File: config.mk
export PLATFORM = ihp-sg13g2
export DESIGN_NAME = weight_ram_ctrl
export DESIGN_NICKNAME = d
export VERILOG_FILES = /design/src/rtl/weight_pkg.sv /design/src/rtl/weight_lfsr.sv /design/src/rtl/weight_ram_ctrl.sv
export SDC_FILE = /design/constraint.sdc
export NUM_CORES = 1
export LEC_CHECK = 0
export BUFFER_PORTS_ARGS = -buffer_cell sg13g2_buf_1
export CAP_MARGIN = 20
export CORE_ASPECT_RATIO = 1.5
export CORE_MARGIN = 18
export CORE_UTILIZATION = 31
export CTS_CLUSTER_SIZE = 8
export DETAILED_ROUTE_END_ITERATION = 12
export MAX_ROUTING_LAYER = Metal4
export SLEW_MARGIN = 10
export SYNTH_ARGS = -nofsm -noshare
export SYNTH_HDL_FRONTEND = slang
export SYNTH_HIERARCHICAL = 1
export SYNTH_SLANG_ARGS = --single-unit
export TNS_END_PERCENT = 5
File: constraint.sdc
create_clock -name Clock -period 1.8 [get_ports Clock]
set_input_delay 0.27 -clock Clock [delete_from_list [all_inputs] [get_ports Clock]]
set_output_delay 0.27 -clock Clock [all_outputs]
set_load 0.01 [all_outputs]
File: src/rtl/weight_pkg.sv
// Shared constants, FSM states and LFSR-to-weight mapping for weight_ram_ctrl.
// Define WINIT_CLAMP_EN to narrow initial weights to -64..63 (default -512..511).
package weight_pkg;

   localparam int NUM_WEIGHTS = 165;
   localparam int AW          = 8;
   localparam int DW          = 10;
   localparam int LFSR_W      = 16;

   // Right-shifting Fibonacci form: bits 0,2,3,5 realise x^16+x^14+x^13+x^11+1.
   localparam logic [LFSR_W-1:0] LFSR_TAPS    = 16'h002D;
   localparam logic [LFSR_W-1:0] DEFAULT_SEED = 16'hACE1;
   localparam logic [AW-1:0]     LAST_ADDR    = AW'(NUM_WEIGHTS - 1);

   typedef enum logic [1:0] {
      IDLE  = 2'd0,
      INIT  = 2'd1,
      READY = 2'd2
   } state_t;

   function automatic logic [DW-1:0] lfsr_to_weight(input logic [DW-1:0] bits);
`ifdef WINIT_CLAMP_EN
      return $signed(bits) >>> 3;
`else
      return bits;
`endif
   endfunction

   function automatic logic in_range(input logic [AW-1:0] addr);
      return addr < AW'(NUM_WEIGHTS);
   endfunction

endpackage

File: src/rtl/weight_lfsr.sv
// 16-bit Fibonacci LFSR with synchronous load; a zero seed is replaced by DEFAULT_SEED.
module weight_lfsr
   import weight_pkg::*;
(
   input  logic              clk,
   input  logic              rst_n,
   input  logic              load,
   input  logic [LFSR_W-1:0] seed,
   input  logic              en,
   output logic [LFSR_W-1:0] state
);

   logic [LFSR_W-1:0] state_q;
   logic [LFSR_W-1:0] state_d;

   // NOTE: every always_comb output gets a default first, so no path can infer a latch.
   always_comb begin
      state_d = state_q;
      if (load) begin
         state_d = (seed == '0) ? DEFAULT_SEED : seed;
      end else if (en) begin
         state_d = {^(state_q & LFSR_TAPS), state_q[LFSR_W-1:1]};
      end
   end

   // NOTE: sequential state uses non-blocking assignments so all flops update together.
   always_ff @(posedge clk) begin
      if (!rst_n) begin
         state_q <= DEFAULT_SEED;
      end else begin
         state_q <= state_d;
      end
   end

   assign state = state_q;

endmodule

File: src/rtl/weight_ram_ctrl.sv
// Weight RAM sequencer: LFSR fill on Start, then round-robin share of the single
// RAM port between forward reads and training writes. Honours WINIT_CLAMP_EN.
module weight_ram_ctrl
   import weight_pkg::*;
(
   input  logic              Clock,
   input  logic              Rst,
   input  logic              Start,
   input  logic [LFSR_W-1:0] Seed,
   output logic              Busy,
   output logic              Done,
   input  logic              FwdReq,
   input  logic [AW-1:0]     FwdAddr,
   output logic              FwdGnt,
   output logic [DW-1:0]     RdData,
   output logic              RdValid,
   input  logic              UpdReq,
   input  logic [AW-1:0]     UpdAddr,
   input  logic [DW-1:0]     UpdData,
   output logic              UpdGnt,
   output logic              AddrErr,
   output logic [DW-1:0]     RamD,
   output logic [AW-1:0]     RamAddress,
   output logic              RamWE,
   input  logic [DW-1:0]     RamQ
);

   state_t            state_q, state_d;
   logic [AW-1:0]     count_q, count_d;
   logic              busy_q, busy_d;
   logic              done_q, done_d;
   logic              rd_valid_q, rd_valid_d;
   logic              addr_err_q, addr_err_d;
   logic              upd_prio_q, upd_prio_d;

   logic [LFSR_W-1:0] lfsr_state;
   logic              lfsr_load;
   logic              lfsr_en;
   logic              lfsr_unused;
   logic              ready;
   logic              fwd_gnt;
   logic              upd_gnt;

   weight_lfsr u_lfsr (
      .clk   (Clock),
      .rst_n (Rst),
      .load  (lfsr_load),
      .seed  (Seed),
      .en    (lfsr_en),
      .state (lfsr_state)
   );

   // Only the low DW bits become a weight; the rest just feed the shift register.
   assign lfsr_unused = ^lfsr_state[LFSR_W-1:DW];

   // Grants and RAM pins are gated by Rst so a reset cycle never touches the RAM.
   always_comb begin
      ready   = Rst && (state_q == READY);
      upd_gnt = ready && UpdReq && (!FwdReq || upd_prio_q);
      fwd_gnt = ready && FwdReq && !upd_gnt;
   end

   always_comb begin
      state_d    = state_q;
      count_d    = count_q;
      upd_prio_d = upd_prio_q;
      lfsr_load  = 1'b0;
      lfsr_en    = 1'b0;
      case (state_q)
         IDLE, READY: begin
            if (Start) begin
               state_d   = INIT;
               count_d   = '0;
               lfsr_load = 1'b1;
            end
         end
         INIT: begin
            lfsr_en = 1'b1;
            count_d = count_q + 1'b1;
            if (count_q == LAST_ADDR) begin
               state_d = READY;
            end
         end
         default: state_d = IDLE;
      endcase

      // The loser of a conflict wins the next one.
      if (ready && FwdReq && UpdReq) begin
         upd_prio_d = !upd_gnt;
      end

      busy_d     = (state_d == INIT);
      done_d     = (state_d == INIT) && (count_d == LAST_ADDR);
      rd_valid_d = fwd_gnt;
      addr_err_d = (fwd_gnt && !in_range(FwdAddr)) || (upd_gnt && !in_range(UpdAddr));
   end

   always_comb begin
      RamWE      = 1'b0;
      RamAddress = '0;
      RamD       = '0;
      if (Rst && (state_q == INIT)) begin
         RamWE      = 1'b1;
         RamAddress = count_q;
         RamD       = lfsr_to_weight(lfsr_state[DW-1:0]);
      end else if (upd_gnt) begin
         RamWE      = in_range(UpdAddr);
         RamAddress = UpdAddr;
         RamD       = UpdData;
      end else if (fwd_gnt) begin
         RamAddress = FwdAddr;
      end
   end

   always_ff @(posedge Clock) begin
      if (!Rst) begin
         state_q    <= IDLE;
         count_q    <= '0;
         busy_q     <= 1'b0;
         done_q     <= 1'b0;
         rd_valid_q <= 1'b0;
         addr_err_q <= 1'b0;
         upd_prio_q <= 1'b1;
      end else begin
         state_q    <= state_d;
         count_q    <= count_d;
         busy_q     <= busy_d;
         done_q     <= done_d;
         rd_valid_q <= rd_valid_d;
         addr_err_q <= addr_err_d;
         upd_prio_q <= upd_prio_d;
      end
   end

   assign Busy    = busy_q;
   assign Done    = done_q;
   assign RdValid = rd_valid_q;
   assign AddrErr = addr_err_q;
   assign FwdGnt  = fwd_gnt;
   assign UpdGnt  = upd_gnt;
   assign RdData  = RamQ;

endmodule

# == Yosys cells after proc, flatten, opt, wreduce, memory -nomap -nowiden ==
# Cells that the tools add are included.
# totals
register_bits,31
in_bits,57
elab_cells,55
# op_classes
n_addsub,1
order_cmp,2
n_eq_ne,5
n_mux,18
reduce_logical,21
# op_table
cell,count
$mux W16,3
$mux W8,4
$mux W10,2
$eq A8 B8 Y1 const B,2
$logic_not A16 Y1,1
$lt A8 B8 Y1 const B,2
$pmux W8 S2,1
$reduce_xor A16 Y1,1
$logic_and A1 B1 Y1,10
$add A8 B1 Y8 const B,1
$mux W1,5
$eq A2 B1 Y1 const B,2
$logic_not A1 Y1,4
$mux W2,2
$pmux W2 S2,1
$eq A2 B2 Y1 const B,1
$logic_not A2 Y1,1
$logic_or A1 B1 Y1,2
$reduce_bool A2 Y1,1
$reduce_or A2 Y1,1

# == Logic depth before layout (Yosys ltp) ==
# Gate-level depths: netlist of run 1.
# logic_depth
ltp_word,9
depth_mapped,9
mapped_depth_nobuf,6

# == By module ==
# Netlist of run 1, hierarchy kept.
# by_module_without_submodules
module,instances,cells_each,area_each_um2,seq_area_each_um2
weight_ram_ctrl,1,152,1922.6,685.8
weight_lfsr,1,125,1805.3,783.8

# == Worst setup path after synthesis of run 1 ==
# Ideal clock, no wire load.
# synth_path
kind,register -> register
start,"register, netlist name Busy"
end,"register u_lfsr.state_q[15], in the netlist u_lfsr/state[15]"
setup_time_ns,0.125
t_arrival_ns,1.009
required_ns,1.675
slack_ns,0.666
stages_incl_launch_ff,10
period_less_slack_ns,1.134
path_cell_list,dfrbpq_1 nand2b_1 buf_2 inv_1 buf_4 or2_1 buf_4 o21ai_1 nor2_1 a22oi_1
# synth_rtl
item,line,rtl
end signal: assignment,weight_lfsr.sv:31,state_q <= state_d;
end: declaration,weight_lfsr.sv:13,logic [LFSR_W-1:0] state_q;

# == Worst setup path after layout of run 1 ==
# layout_path
start,register state_q[1]
end,output RamD[6]
# layout_via
elab_chain_len,6
elab_cells_between_ends,8
classes_between,eq/ne: 2; mux: 2; reduce/logical: 4
# layout_lines
item,line,rtl
start: declaration,weight_ram_ctrl.sv:28,"state_t state_q, state_d;"
start signal: assignment,weight_ram_ctrl.sv:125,state_q <= state_d;
$eq A2 B2 Y1,weight_ram_ctrl.sv:58,ready = Rst && (state_q == READY);
$logic_and A1 B1 Y1,weight_ram_ctrl.sv:58,
$logic_and A1 B1 Y1 (2 in series),weight_ram_ctrl.sv:59,upd_gnt = ready && UpdReq && (!FwdReq || upd_prio_q);
$mux W10,weight_ram_ctrl.sv:106,end else if (upd_gnt) begin
$mux W10 *,weight_ram_ctrl.sv:102,if (Rst && (state_q == INIT)) begin
end: declaration,weight_ram_ctrl.sv:22,"output logic [DW-1:0] RamD,"
# Mark *: on every way between the ends. The rest lies on a longest branch, timed or not.

==> results.md, run 1 <==
* WP buf/inv at 4
* CTS tree: done
* # clock sinks at 30
* DRT antenna net count at 0
* Gpl congestion at 0.6559
* Unique masters post-synth at 31
* Worst path arrival time at 1.32 ns
* CTS clk-pin slew, worst paths at 0.04 ns
* Final Power at 1.482 mW
* Site row count at 35
* NumNets Final at 440
* Gr ovfl total at 0
* Vias in the first global route at 2182
* Tightest Pin Transition at 0.4649 ns
* Boundary pin count at 92
* Initial core utilization at 31.57%
* Post-layout min period at 1.591 ns
* Max Fclk at 628.5 MHz
* Initial antenna violation count at 0
* Total track usage at 8.004%
* Via count at 2080
* Max Cap Viol at 0
* Crit Path Max Fanout at 8
* Register area share after synthesis at 39.42%
* Worst vdd ir at 0.003927 V
* Mapped Cells at 277
* Hold-fix buffers at CTS at 0
* WL Metal2 at 4.351 mm
* Flip-flop and latch area at 1470 um^2
* YS warnings at 4
* Commonest cells after routing, fill and taps aside: 90 x buf_1, 32 x inv_1, 32 x o21ai_1, 32 x a21oi_1
* Hold Violations, Final at 0
* Crit Path Class: reg -> out
* Crit path capture type: primary output
* Slew Limit Fails at 0
* Die ar. at 21380 um^2
* Routed wire per std cell at 22.17 um
* DRC at 0
* Top sig layer: Metal4
* Buffers on Ports at 71
* Final setup TNS at 0 ns
* Worst endpoint required time at 1.53 ns
* R2r endpoint: Done$_SDFF_PN0_
* Root buffer cell: buf_4
* Core Area at 11810 um^2
* # resized after CTS at 0
* Die height at 170.3 um
* Placed cell count at 372
* PwrDens at 329.9 nW/um^2
* Fillers at 799
* Post-Syn Area per Cell at 13.46 um^2
* Fraction of layout cells with a size suffix above 1 at 4.700%
* CTS Buf Count at 9
* First-pass GRT wire length at 13.65 mm
* Critical path's largest stage delay at 0.20 ns
* Final setup fails at 0
* Chip width at 125.5 um
* Worst Skew at 0.004556 ns
* Commonest non-fill, non-tap cell in the layout: buf_1
* DP HPWL at 7.047 mm
* Worst skew pair latency at 0.22 ns
* Tapcells at 0
* CTS max path bufs at 2
* Period utilization at 88.39%
* Routed wl Metal4 at 203 um
* Post-CTS setup buffer count at 0
* P&R area growth vs syn at 20.54%
* Area taken by multi-input logic gates at 1833 um^2
* Worst relative slew slack at 81.46%
* N_diodes at 0
* Unrepaired setup endpoints after global routing: false
* Post-Route WL at 8.491 mm
* Yosys reg bits at 30
* 1st-iter DRT viols at 98
* Critical Path Start Type: register
* Cell family with most CP delay: buffers and inverters
* Crit path cell chain: nor2b_2 -> nand4_1 -> inv_2 -> buf_1 -> a22oi_1 -> inv_1 -> buf_1
* Path length in cells of the critical path at 7
* DRT Pass-1 Iters at 4
* Crit path to: RamD[6]
* Post-Syn Area at 3729 um^2
* Cell mode on critical path: buf_1
* CP max stage cell: buf_1
* H-tree depth at 3
* R2r setup slk at 0.50 ns
* Crit path from: state_q[1]$_SDFF_PN0_
* Status: finished clean
* R2R depth at 5
* Vias per cell at 5.431
* Worst hold path class: in -> reg
* Leak Pwr at 465.8 nW
* Max-fanout violation count at 0
* Final Non-Filler Cells at 383
* Critical R2R Launch: Busy$_SDFF_PN0_
* Largest net degree at the start of global routing at 9
* Metal3 wire len at 3.936 mm
==> report_power, final <==
part | switching (mW) | internal (mW)
Clock | 0.164 | 0.186
Sequential | 0.0217 | 0.926
Combinational | 0.107 | 0.0771
==> logic make-up after synthesis <==
family	count (synthesis)	share of synthesized area (%)
xor+xnor	5	1.947
simple gates	100	25.11
compound gates	83	21.10
other cells	2	0.3894
buf+inv	55	11.05
flops	30	39.42
mux	2	0.9734
==> state kept, by name, indices dropped and copies added (netlist names) <==
name,flops
upd_prio_q,1
state_q,1
Busy,1
count_q,8
Done,1
u_lfsr/state,16
RdValid,1
AddrErr,1
==> synth_stat cells, drive strengths merged <==
cell type	number	area, um^2
xor2	2	29.03
nand3b	2	25.40
dfrbpq	30	1470
inv	31	170.6
tiehi	2	14.52
buf	24	241.3
xnor2	3	43.55
a21oi	32	290.3
and3	1	12.70
nand2	19	141.5
and2	12	108.9
nor2b	16	148.8
o21ai	32	290.3
a22oi	19	206.1
or2	9	81.65
mux2	2	36.29
or3	1	12.70
nor2	15	112.5
nand3	3	27.22
nand2b	6	54.43
nand4	3	32.66
nor4	9	141.5
nor3	4	36.29
==> how the worst min path moves through the flow <==
stage	slack, ns	depth (start not counted)	start	end
after CTS	0.23	3	FwdAddr[7]	AddrErr$_SDFF_PN0_
after floorplan	0.30	2	count_q[4]$_SDFF_PN0_	count_q[4]$_SDFF_PN0_
after global placement	0.33	2	upd_prio_q$_SDFFE_PN1P_	upd_prio_q$_SDFFE_PN1P_
final	0.24	2	Rst	upd_prio_q$_SDFFE_PN1P_
after detailed placement	0.34	2	upd_prio_q$_SDFFE_PN1P_	upd_prio_q$_SDFFE_PN1P_
after global routing	0.23	3	FwdAddr[7]	AddrErr$_SDFF_PN0_
==> cell type report <==
class                   instances  area share [%]
multi-input cells             190           40.78
flip-flops and latches         30           32.70
repair buffers                 91           14.74
tie cells                      30           4.845
inverters                      31           3.795
clock buffers                   9           2.907
clock inverters                 2          0.2422
==> metrics by stage <==
step	hold slack (ns)	worst slack (ns)	utilization [%]	cell area [um^2]
after CTS	0.2348	0.1968	38.05	4494
after global placement	0.3250	0.4421	36.85	4353
after detailed placement	0.3424	0.4191	36.85	4353
after floorplan	0.2986	0.6660	-	3932
after global routing	0.2348	0.03211	38.05	4494
final	0.2421	0.2089	38.05	4494
==> layer usage <==
layer | vias up | global-route usage (%)
Metal5 | - | -
Metal4 | 0 | 0.06746
Metal3 | 47 | 9.455
Metal2 | 903 | 13.99
Metal1 | 1130 | -
Power figures use the tool's default switching activity.
==> run 2: changes to the inputs <==
--- a/config.mk
+++ b/config.mk
@@ -10,12 +10,13 @@
 export CORE_ASPECT_RATIO = 1.5
 export CORE_MARGIN = 18
 export CORE_UTILIZATION = 31
+export CTS_BUF_LIST = sg13g2_buf_8
 export CTS_CLUSTER_SIZE = 8
 export DETAILED_ROUTE_END_ITERATION = 12
 export MAX_ROUTING_LAYER = Metal4
+export SKIP_CTS_REPAIR_TIMING = 1
 export SLEW_MARGIN = 10
 export SYNTH_ARGS = -nofsm -noshare
 export SYNTH_HDL_FRONTEND = slang
-export SYNTH_HIERARCHICAL = 1
 export SYNTH_SLANG_ARGS = --single-unit
 export TNS_END_PERCENT = 5
==> run 2 against run 1 <==
Final area decreased by 2.7%. Worst setup slack got worse by 0.071 ns. Synthesized cell count decreased by 12%.
==> results.md, run 2 <==
* Fin worst setup slack at 0.1377 ns (-0.07119 ns)
* PwrDens at 384.2 nW/um^2 (+16%)
* Yosys reg bits at 30 (unchanged)
* Commonest non-fill, non-tap cell in the layout: buf_1
* Tightest Pin Transition at 0.2752 ns (-0.1897 ns)
* Number of flip-flops in the largest register at 16 (unchanged)
* Unrepaired setup endpoints after global routing: false
* Xor/xnor cell area share of the yosys netlist at 2.854% (+0.91 points)
* Via count at 2013 (-3.2%)
* Initial core utilization at 31.90% (+0.33 points)
* Max Fclk at 601.6 MHz (-4.3%)
* Post-layout min period at 1.662 ns (+0.07119 ns)
* 1st-iter DRT viols at 96 (-2.0%)
* First-pass GRT wire length at 12.97 mm (-5.0%)
* Hold Violations, Final at 0 (unchanged)
* Worst relative slew slack at 89.03% (+7.6 points)
* CTS max path bufs at 2 (unchanged)
* Worst vdd ir at 0.007270 V (+85%)
* Largest net degree at the start of global routing at 9 (unchanged)
* CTS tree: done
* Total track usage at 7.878% (-0.13 points)
* Worst skew pair latency at 0.17 ns (-0.05 ns)
* Leading cell types by count after synthesis: 30 x a22oi_1, 30 x dfrbpq_1, 27 x nand2_1
* Register area share after synthesis at 41.28% (+1.9 points)
* # clock sinks at 30 (unchanged)
* Status: finished clean
* Worst Skew at 0.003033 ns (-0.001523 ns)
* CTS Buf Count at 9 (unchanged)
* Worst hold path class: in -> reg
* Root buffer cell: buf_8
* YS warnings at 1 (-3)
* Die ar. at 20660 um^2 (-3.4%)
* Mapped Cells at 245 (-12%)
* Simple-gate share of the synthesized area at 24.87% (-0.25 points)
* DRC at 0 (unchanged)
* P&R area growth vs syn at 22.77%
* Max Cap Viol at 0 (unchanged)
* Hold Crit Start: Rst
* NumNets Final at 408 (-7.3%)
* Core Area at 11170 um^2 (-5.5%)
* Buffers on Ports at 71 (unchanged)
* Hold endpoint: upd_prio_q$_SDFFE_PN1P_
* Tapcells at 0 (unchanged)
* Critical R2R Launch: Busy$_SDFF_PN0_
* R2R depth at 6 (+1)
* Vias per cell at 5.735 (+5.6%)
* Area leader, netlist: dfrbpq_1
* Unique masters post-synth at 34 (+9.7%)
* Hold Path Stages at 2 (unchanged)
* Vias in the first global route at 1995 (-8.6%)
* Post-Route WL at 8.271 mm (-2.6%)
* R2r setup slk at 0.37 ns (-0.13 ns)
* DP HPWL at 6.913 mm (-1.9%)
* DRT Pass-1 Iters at 4 (unchanged)
* Boundary pin count at 92 (unchanged)
* Largest family of logic cells by synthesized area: simple AND/OR/NAND/NOR gates
* N_diodes at 0 (unchanged)
* H-tree depth at 3 (unchanged)
* Share of the synthesized area in the top cell type at 41.28% (+1.9 points)
* Leak Pwr at 435.9 nW (-6.4%)
* Fraction of layout cells with a size suffix above 1 at 5.128% (+0.43 points)
* Crit path cell chain: nor2b_1 -> and4_1 -> buf_1 -> buf_1 -> a22oi_1 -> inv_1 -> buf_1
* Final setup fails at 0 (unchanged)
* WP buf/inv at 4 (unchanged)
* Slew Limit Fails at 0 (unchanged)
* Worst endpoint required time at 1.53 ns (about the same)
* Gr ovfl total at 0 (unchanged)
* Place WS at 0.3219 ns (-0.09722 ns)
* Critical path's largest stage delay at 0.26 ns (+0.06 ns)
* Worst path arrival time at 1.39 ns (+0.07 ns)
* Post-Syn Area at 3562 um^2 (-4.5%)
* Critical Path Start Type: register
* DRT antenna net count at 0 (unchanged)
* Commonest cells after routing, fill and taps aside: 90 x buf_1, 30 x dfrbpq_1, 30 x tiehi, 30 x a22oi_1, 27 x nand2_1
* CP max stage cell: and4_1
* Chip width at 123.5 um (-1.6%)
* Max-fanout violation count at 0 (unchanged)
* Mux contribution to synthesized area at 0.5096% (-0.46 points)
* Cell family with most CP delay: buffers and inverters
* Period utilization at 92.35% (+4.0 points)
* Crit Path Max Fanout at 8 (unchanged)
* Crit Path Class: reg -> out
* Gpl congestion at 0.7053 (+7.5%)
* Crit path capture type: primary output
* CTS clk-pin slew, worst paths at 0.03 ns (about the same)
* Initial antenna violation count at 0 (unchanged)
* Die height at 167.3 um (-1.8%)
* Site row count at 34 (-2.9%)
* Post-Syn Area per Cell at 14.54 um^2 (+8.0%)
* Synth Flop Type: dfrbpq_1
* Synth top area cells: dfrbpq_1 41%, a22oi_1 9.1%, nand2_1 5.5%, o21ai_1 3.8%, nor2_1 3.7%
* Cell mode on critical path: buf_1
* Complex-gate fraction of the synthesized area at 19.49% (-1.6 points)
* Routed wire per std cell at 23.56 um (+6.3%)
* R2r endpoint: Done$_SDFF_PN0_
* Final setup TNS at 0 ns (unchanged)
run 2: changes by cell type after synthesis, moves of 4 or more:
cell      before  now
a21oi_1       32    9
inv_1         30   17
nor2b_1       15    1
nor3_1         4    8
a21o_1         0    5
or2_1          9    0
and2_1        12    6
nand2_1       18   27
a22oi_1       19   30
nor2_1        14   18
nand3_1        3   14
o21ai_1       32   15
a221oi_1       0    6
run 2: how the worst max path moves through the flow:
stage	slack, ns	depth (start not counted)	startpoint	to
after floorplan	0.65	7	Busy$_SDFF_PN0_	RamAddress[1]
after global placement	0.37	8	Rst	RamAddress[4]
after detailed placement	0.32	8	Rst	RamAddress[2]
after CTS	0.14	7	state_q[1]$_SDFF_PN0_	RamD[5]
after global routing	0.04	7	Busy$_SDFF_PN0_	RamAddress[5]
final	0.14	7	state_q[1]$_SDFF_PN0_	RamD[5]
run 2: area by class of cell:
type / instances / area, um^2
repair buffers: 91 / 662.3
inverters: 18 / 99.79
clock inverters: 2 / 10.89
tie cells: 30 / 217.7
clock buffers: 9 / 212.3
flip-flops and latches: 30 / 1470
fillers: 741 / 6793
multi-input cells: 171 / 1700
run 2: layer usage:
metal   share of wire [%]  global-route usage, %  wire [um]  up-vias
Metal5                  0                      -          0        -
Metal4                2.2                0.06757        182        0
Metal3                 42                  7.938       3439       47
Metal2                 56                  15.61       4649      899
Metal1                  -                      -          -     1067
run 2: through the flow:
stage / std cells / power, mW / cell area (um^2) / hold slack [ns] / utilization, %
2_1_floorplan: 274 / 1.067 / 3772 / 0.2788 / -
3_3_place_gp: 340 / 1.121 / 4150 / 0.3001 / 37.16
3_5_place_dp: 340 / 1.123 / 4150 / 0.3079 / 37.16
4_1_cts: 351 / 1.694 / 4373 / 0.2659 / 39.16
5_1_grt: 351 / 1.751 / 4373 / 0.2757 / 39.16
6_report: 351 / 1.680 / 4373 / 0.2685 / 39.16
run 2: power by group:
part	internal [mW]	total (mW)	switching (mW)
sequential	0.934	0.956	0.0222
combinational	0.0640	0.162	0.0975
clock	0.369	0.563	0.194
total	1.37	1.68	0.313
run 2: kinds of logic (layout without fill, tap and decap cells):
family	Yosys count	in the layout
AND/OR/NAND/NOR	98	98
AO/OA/AOI/OAI	65	65
buffers and inverters	43	120
flip-flops	30	30
XOR/XNOR	7	7
other	1	30
multiplexers	1	1
==> run 3: changes to the inputs <==
--- a/config.mk
+++ b/config.mk
@@ -18,5 +18,6 @@
 export SLEW_MARGIN = 10
 export SYNTH_ARGS = -nofsm -noshare
 export SYNTH_HDL_FRONTEND = slang
+export SYNTH_HIERARCHICAL = 1
 export SYNTH_SLANG_ARGS = --single-unit
 export TNS_END_PERCENT = 5
==> constraint.sdc (replaced) <==
create_clock -name Clock -period 1.7 [get_ports Clock]
set_input_delay 0.255 -clock Clock [delete_from_list [all_inputs] [get_ports Clock]]
set_output_delay 0.255 -clock Clock [all_outputs]
set_load 0.01 [all_outputs]
==> run 3 against run 2 <==
Utilization shrank 0.31 points. Non-clock buffer count grew 2. Global-route usage grew 0.44 points. Final area grew 4.9%. Critical path type unchanged. Critical endpoint is now RamAddress[5].
==> results.md, run 3 (synthesis gave the netlist of run 1 again) <==
* Tightest Pin Transition at 0.2410 ns (-0.03418 ns)
* DRT Pass-1 Iters at 4 (unchanged)
* Core Area at 11810 um^2 (+5.8%)
* Final setup fails at 0 (unchanged)
* Area taken by multi-input logic gates at 1833 um^2 (+7.8%)
* DRC at 0 (unchanged)
* First-pass GRT wire length at 13.83 mm (+6.6%)
* R2r setup slk at 0.44 ns (+0.07 ns)
* Site row count at 35 (+2.9%)
* Via count at 2096 (+4.1%)
* H-tree depth at 3 (unchanged)
* Post-route cell area at 4589 um^2 (+4.9%)
* Hold Crit Start: FwdAddr[7]
* N_diodes at 0 (unchanged)
* Crit Path Class: reg -> out
* Max Fclk at 654.5 MHz
* Boundary pin count at 92 (unchanged)
* Initial antenna violation count at 0 (unchanged)
* Gpl congestion at 0.6498 (-7.9%)
* Place WS at 0.1878 ns (-0.1341 ns)
* Worst path arrival time at 1.27 ns (-0.12 ns)
* Vias in the first global route at 2140 (+7.3%)
* DP HPWL at 7.221 mm (+4.4%)
* Flop pwr share at 55.9% (-1.0 points)
* Critical R2R Launch: Busy$_SDFF_PN0_
* Largest net degree at the start of global routing at 9 (unchanged)
* Switching component of the power at 344.6 uW (+10%)
* Final setup TNS at 0 ns (unchanged)
* R2r endpoint: Done$_SDFF_PN0_
* Routed wire per std cell at 22.73 um (-3.5%)
* PwrDens at 392.5 nW/um^2 (+2.2%)
* R2R depth at 5 (-1)
* Final hold slack at 0.2828 ns (+0.01434 ns)
* Clk pwr share at 33.2% (-0.3 points)
* Fillers at 818 (+10%)
* Critical Path Start Type: register
* Fin worst setup slack at 0.1721 ns (+0.03439 ns)
* CTS Buf Count at 9 (unchanged)
* Worst vdd ir at 0.002408 V (-67%)
* CTS clk-pin slew, worst paths at 0.02 ns (about the same)
* Post-layout min period at 1.528 ns
* Worst skew pair latency at 0.17 ns (about the same)
* Post-Route WL at 8.751 mm (+5.8%)
* Commonest non-fill, non-tap cell in the layout: buf_1
* P_int at 1.456 mW (+6.6%)
* Total track usage at 8.313% (+0.44 points)
* Metal3 wire len at 3.954 mm (+15%)
* CTS tree: done
* Worst endpoint required time at 1.44 ns (-0.09 ns)
* Leak Pwr at 457.3 nW (+4.9%)
* CTS max path bufs at 2 (unchanged)
* WL Metal2 at 4.534 mm (-2.5%)
* # clock sinks at 30 (unchanged)
* Hold endpoint: AddrErr$_SDFF_PN0_
* Unrepaired setup endpoints after global routing: false
* Crit path capture type: primary output
* Routed wl Metal4 at 262 um (+44%)
* Vias per cell at 5.444 (-5.1%)
* Final Power at 1.801 mW (+7.2%)
* Die height at 170.3 um (+1.8%)
* Number of flip-flops in the largest register at 16 (unchanged)
* Worst Skew at 0.002794 ns (-0.0002382 ns)
* Chip width at 125.5 um (+1.6%)
* Flip-flop and latch area at 1470 um^2 (unchanged)
* Initial core utilization at 31.57% (-0.33 points)
* DRT antenna net count at 0 (unchanged)
* Status: finished clean
* Tapcells at 0 (unchanged)
* Die ar. at 21380 um^2 (+3.5%)
* Crit Path Max Fanout at 7 (-1)
* Gate power share at 10.9% (+1.3 points)
* Slew Limit Fails at 0 (unchanged)
* Fraction of layout cells with a size suffix above 1 at 4.416% (-0.71 points)
* Net switching share of the total power at 19.13% (+0.49 points)
* Commonest cells after routing, fill and taps aside: 93 x buf_1, 32 x inv_1, 32 x o21ai_1, 32 x a21oi_1
* Hold Violations, Final at 0 (unchanged)
* Max-fanout violation count at 0 (unchanged)
* Root buffer cell: buf_8
* Placed Area at 4365 um^2 (+5.2%)
* Worst relative slew slack at 90.39% (+1.4 points)
* Buffers on Ports at 71 (unchanged)
* NumNets Final at 442 (+8.3%)
* Gr ovfl total at 0 (unchanged)
* Hold Path Stages at 3 (+1)
* P&R area growth vs syn at 23.07%
* 1st-iter DRT viols at 97 (+1.0%)
* Max Cap Viol at 0 (unchanged)
* Period utilization at 89.88%
* Worst hold path class: in -> reg
[run 3: cell count changes in the layout (fill, tap and decap cells not counted), moves of 9 or more]
cell,previous run,this run
nand3_1,14,3
or2_1,0,9
inv_1,19,32
a21oi_1,9,32
nor2b_1,1,15
nand2_1,27,18
o21ai_1,15,32
a22oi_1,30,19
[run 3: worst max path at each step]
stage | to | cells after the start | startpoint
3_3_place_gp | RamAddress[2] | 7 | Rst
4_1_cts | RamAddress[3] | 7 | state_q[1]$_SDFF_PN0_
6_report | RamAddress[5] | 7 | state_q[1]$_SDFF_PN0_
3_5_place_dp | RamAddress[3] | 7 | Rst
5_1_grt | RamAddress[5] | 7 | state_q[1]$_SDFF_PN0_
2_1_floorplan | u_lfsr/state[15]$_SDFFE_PN1P_ | 9 | Busy$_SDFF_PN0_
[run 3: cell type report]
class / count / share of cell area [%]
multi-input combinational: 190 / 39.94
sequential: 30 / 32.03
timing repair buffer: 93 / 14.71
tie: 30 / 4.745
clock buffer: 9 / 4.626
inverter: 31 / 3.717
clock inverter: 2 / 0.2372
[run 3: metrics by stage]
stage               instances  utilization, %
CTS                       385           38.85
global placement          374           36.96
finish                    385           38.85
floorplan                 305               -
global route              385           38.85
detailed placement        374           36.96
[run 3: worst max-delay path: stages, from the launching register on]
cell and delay [ns]:
dfrbpq_1 0.19, nor2b_2 0.16, nand4_1 0.18, inv_2 0.11, buf_1 0.18, a22oi_1 0.11, o21ai_1 0.05, buf_1 0.12
[run 3: power by group through the flow]
stage	logic [mW]	clock network [mW]	registers [mW]
6_report	0.196	0.599	1.01
3_3_place_gp	0.191	0	1.01
3_5_place_dp	0.194	0	1.01
2_1_floorplan	0.138	0	1.00
5_1_grt	0.221	0.653	1.01
4_1_cts	0.195	0.614	1.01
[run 3: per-layer routing]
metal	part of all wire (%)	GRT usage (%)	vias up
Metal1	-	-	1138
Metal2	52	15.92	905
Metal3	45	8.737	53
Metal4	3.0	0.1349	0
Metal5	0	-	-
